==> src/rtl/mem_tester.sv <==
// Memory window on the CPU data bus: small word RAM at a fixed base address with
// registered OR-bus read data and a continuous compare against an expected pattern.
module mem_tester #(
  parameter int unsigned base_addr  = 'h80,
  parameter int unsigned addr_size  = 8,
  parameter int unsigned array_size = 4,
  parameter int unsigned word_size  = 8,
  parameter logic [array_size*word_size-1:0] array_content = 32'h0806_0402
) (
  input  logic                 clk,
  input  logic                 reset,
  input  logic [addr_size-1:0] addr,
  input  logic [word_size-1:0] data_in,
  input  logic                 write_en,
  output logic [word_size-1:0] data_out,
  output logic                 content_ok
);

  // One extra bit so base_addr+array_size == 2**addr_size does not wrap
  localparam int unsigned AW = addr_size + 1;
  localparam int unsigned IW = (array_size > 1) ? $clog2(array_size) : 1;
  localparam logic [AW-1:0] LO = AW'(base_addr);
  localparam logic [AW-1:0] HI = AW'(base_addr + array_size);

  logic [word_size-1:0]  mem [array_size];
  logic [AW-1:0]         addr_x;
  logic                  hit;
  logic [IW-1:0]         idx;
  logic [array_size-1:0] word_eq;

  assign addr_x = {1'b0, addr};
  assign hit    = (addr_x >= LO) && (addr_x < HI);
  assign idx    = IW'(addr_x - LO);

  for (genvar i = 0; i < array_size; i++) begin : g_cmp
    assign word_eq[i] = (mem[i] == array_content[i*word_size +: word_size]);
  end

  // Read mux and compare both sample pre-edge contents (read-before-write)
  always_ff @(posedge clk or negedge reset) begin
    if (!reset) begin
      for (int i = 0; i < array_size; i++) mem[i] <= '0;
      data_out   <= '0;
      content_ok <= 1'b0;
    end else begin
      data_out   <= hit ? mem[idx] : '0;
      content_ok <= &word_eq;
      if (write_en && hit) mem[idx] <= data_in;
    end
  end

endmodule

==> config.mk <==
export PLATFORM = ihp-sg13g2
export DESIGN_NAME = mem_tester
export DESIGN_NICKNAME = d
export VERILOG_FILES = /design/src/rtl/mem_tester.sv
export SDC_FILE = /design/constraint.sdc
export NUM_CORES = 1
export LEC_CHECK = 0
export ABC_AREA = 1
export ABC_CLOCK_PERIOD_IN_PS = 1000
export BUFFER_PORTS_ARGS = -buffer_cell sg13g2_buf_2
export CORE_ASPECT_RATIO = 0.7
export CORE_MARGIN = 22
export CORE_UTILIZATION = 55
export DETAILED_ROUTE_END_ITERATION = 10
export PLACE_DENSITY = 0.79
export SLEW_MARGIN = 20
export SYNTH_ARGS = -nofsm -noshare
export SYNTH_HDL_FRONTEND = slang
export SYNTH_SLANG_ARGS = --single-unit
==> constraint.sdc <==
create_clock -name clk -period 1 [get_ports clk]
set_clock_uncertainty 0.1 [all_clocks]
set_input_delay 0.05 -clock clk [delete_from_list [all_inputs] [get_ports clk]]
set_output_delay 0.05 -clock clk [all_outputs]
set_load 0.005 [all_outputs]
==> results by group <==
Final layout
  – Ratio of cells with drive above 1 in the final layout: 20.83%
  – Nets: 302
  – Synth-to-layout area growth: 21.13%
  – Final Instance Area: 4275 sq um
  – Fin util: 69.64%
  – ANT cells: 0

GRT
  – Grt Metal3 use: 10.72%
  – GRT Util Overall: 6.657%
  – Global-route wire length before repair: 11400 um
  – Vias in the first global route: 1778
  – Pin count of the biggest net entering global routing: 9
  – Initial antenna violation count: 0
  – Metal2 usage: 16.64%
  – Top Usage Layer GRT: Metal2
  – Grt ovf: 0
  – Metal4 usage: 0%

Floorplan
  – Core Box Area: 6138 sq um
  – Die Ht: 111.0 um
  – IO Count: 28
  – Well tap count: 0
  – Core Rows: 17
  – Initial Utilization: 57.49%
  – DIE WIDTH: 139.7 um
  – Die area: 15510 sq um

Clock network
  – CTS tree: done
  – CTS Buf Count: 9
  – H-tree depth: 3
  – Max Root-Sink Buffers: 2
  – Clock sink count: 41
  – Root Buffer: buf_4
  – Clk Latency, worst-skew pair: 230 ps
  – Clock slew at reported path FFs: 40 ps

Route
  – DRT Pass-1 Iters: 4
  – Detailed Route WL: 6907 um
  – Vias: 1699
  – DR WL/cell: 23.98 um
  – Antenna-violating nets left: 0
  – Mean number of vias per cell: 5.899
  – DRC errors left: 0
  – DR iter-0 viols: 119

Timing
  – Minimum clock period: 954.5 ps
  – Final Cycle Share: 95.45%
  – Fmax: 1048 MHz
  – Final Max Slew Viols: 0
  – PnR worst setup slack: 45.50 ps
  – Max-fanout violation count: 0
  – Final hold viol count: 0
  – Worst slew margin: 91.53%
  – Sum of negative setup slack: 0 ps
  – Endpoints failing setup: 0
  – RSZ-0062 raised after global routing: yes
  – Worst-Margin Slew: 212.3 ps

Synthesis
  – Synthesized area: 3529 sq um
  – Post-synthesis sequential area ratio: 56.92%
  – Most used DFF post-synth: dfrbpq_1
  – Post-synth top cells: 69 x nand2_1, 41 x dfrbpq_1, 38 x nand3_1
  – Most instantiated library cell after synthesis: nand2_1
  – Synth Register Bits: 41
  – Top cell type by total area after synthesis: dfrbpq_1
  – Complex-gate fraction of the synthesized area: 6.976%
  – Synth top area share: 56.92%
  – Area contributors post-synth: dfrbpq_1 57%, nand2_1 14%, nand3_1 9.8%, a22oi_1 4.9%, nor2_1 2.5%
  – Post-synth cell types: 18
  – Post-Synthesis Cells: 213
  – Synth Net Count: 232
  – Synthesized area per cell: 16.57 sq um
  – XOR/XNOR share of the synthesized area: 0%
  – Main combinational cell family by area after synthesis: simple AND/OR/NAND/NOR gates
  – Mux contribution to synthesized area: 0%
  – Yosys warning total: 1
  – Simple-gate share of the synthesized area: 30.85%

Setup path
  – CP endpoint kind: register
  – CP Data Required Time: 1010 ps
  – Flop-to-flop setup slack: 160 ps
  – Crit Path Max Fanout: 7
  – Worst Setup Start Kind: input port
  – Worst Reg-to-Reg Cells: 5
  – Crit path largest cell delay: 390 ps
  – Top cell by count, worst path: nand2_1
  – Critical Path AT: 970 ps
  – Worst-path cell with the longest stage delay: dlygate4sd3_1
  – Crit-path cells: buf_2 > dlygate4sd3_1 > nor2b_2 > nand3_1 > buf_4 > nand2_1 > nand2_1
  – WS Path Type: in2reg

Hold path
  – Hold crit path type: in2reg
  – Hold path depth: 4

Placed design
  – Cell Area, Placed: 3876 sq um
  – Detailed placement HPWL: 5030 um
  – IO Port Bufs: 27
  – Dpl ws: -3.034 ps
  – RD Place Congestion: 0.5128

Outcome
  – Run status: complete, no violations

Power
  – Pleak: 140.1 nW
  – Worst ir drop on vdd: 4.505 mV
  – Pwr Density: 767.8 nW/um^2

Run
  – Max Cap Viol: 0
==> critical path: cells and delay by family <==
kind / cells / cell delay (ps)
buf+inv: 3 / 590
simple gates: 4 / 320
==> per-layer routing <==
metal   vias to the layer above  routed length [um]
Metal5                        -                   0
Metal3                       59                3201
Metal2                      744                3393
Metal1                      896                   -
Metal4                        0                 312
==> area by class of cell <==
| cell class | count | area [sq um] |
|---|---|---|
| Clock buffer | 9 | 130.6 |
| Inverter | 5 | 27.22 |
| Sequential cell | 41 | 2009 |
| Fill cell | 305 | 1863 |
| Clock inverter | 7 | 38.10 |
| Timing Repair Buffer | 70 | 734.8 |
| Multi-Input combinational cell | 156 | 1335 |
==> path summary, 6_finish.rpt <==
check	to	startpoint
hold reg to reg	mem[20]	mem[20]
setup / recovery	mem[22]	addr[1]
setup reg to reg	content_ok	mem[24]
max in group asynchronous	mem[15]	reset
hold / removal	mem[31]	write_en
min in group asynchronous	mem[25]	reset
==> cells in the final DEF, fill, tap and decap left out, types with 2 or more instances in the layout <==
master	Yosys	routed
a22oi_1	16	16
dlygate4sd3_1	0	11
buf_1	4	17
buf_8	3	2
buf_4	4	13
nor2b_2	2	2
nand2_1	69	69
dfrbpq_1	41	41
nand3_1	38	38
buf_2	0	36
nor2_1	12	12
a21oi_1	8	8
inv_1	5	12
nor4_1	2	2
nor2_2	4	4
==> what timing repair did <==
| item | 4_1_cts | 5_1_grt |
|---|---|---|
| setup buffers | 0 | 6 |
| gates resized for setup | 0 | 2 |
| endpoints found under the hold margin | 36 | 0 |
| setup endpoints to repair | 0 | 14 |
| hold buffers | 12 | 0 |
==> state kept, by name, indices dropped and copies added, names as in the netlist <==
name        flops
mem            32
content_ok      1
data_out        8
==> kinds of logic (layout without fill, tap and decap cells) <==
logic type	Yosys count	count (layout)
flops	41	41
buf+inv	16	91
simple gates	132	132
compound gates	24	24
==> stage by stage <==
step | std cells | power (mW) | hold slack (ps)
after detailed placement | 255 | 2.535 | 148.0
final | 288 | 3.282 | 2.306
after global routing | 288 | 3.390 | 30.61
after CTS | 283 | 3.290 | 22.35
after global placement | 255 | 2.528 | 144.7
after floorplan | 213 | 2.434 | 47.01
==> power breakdown <==
group / switching, mW / internal (mW)
combinational: 0.116 / 0.101
clock: 0.393 / 0.352
sequential: 0.0289 / 2.29
Power figures use the tool's default switching activity.
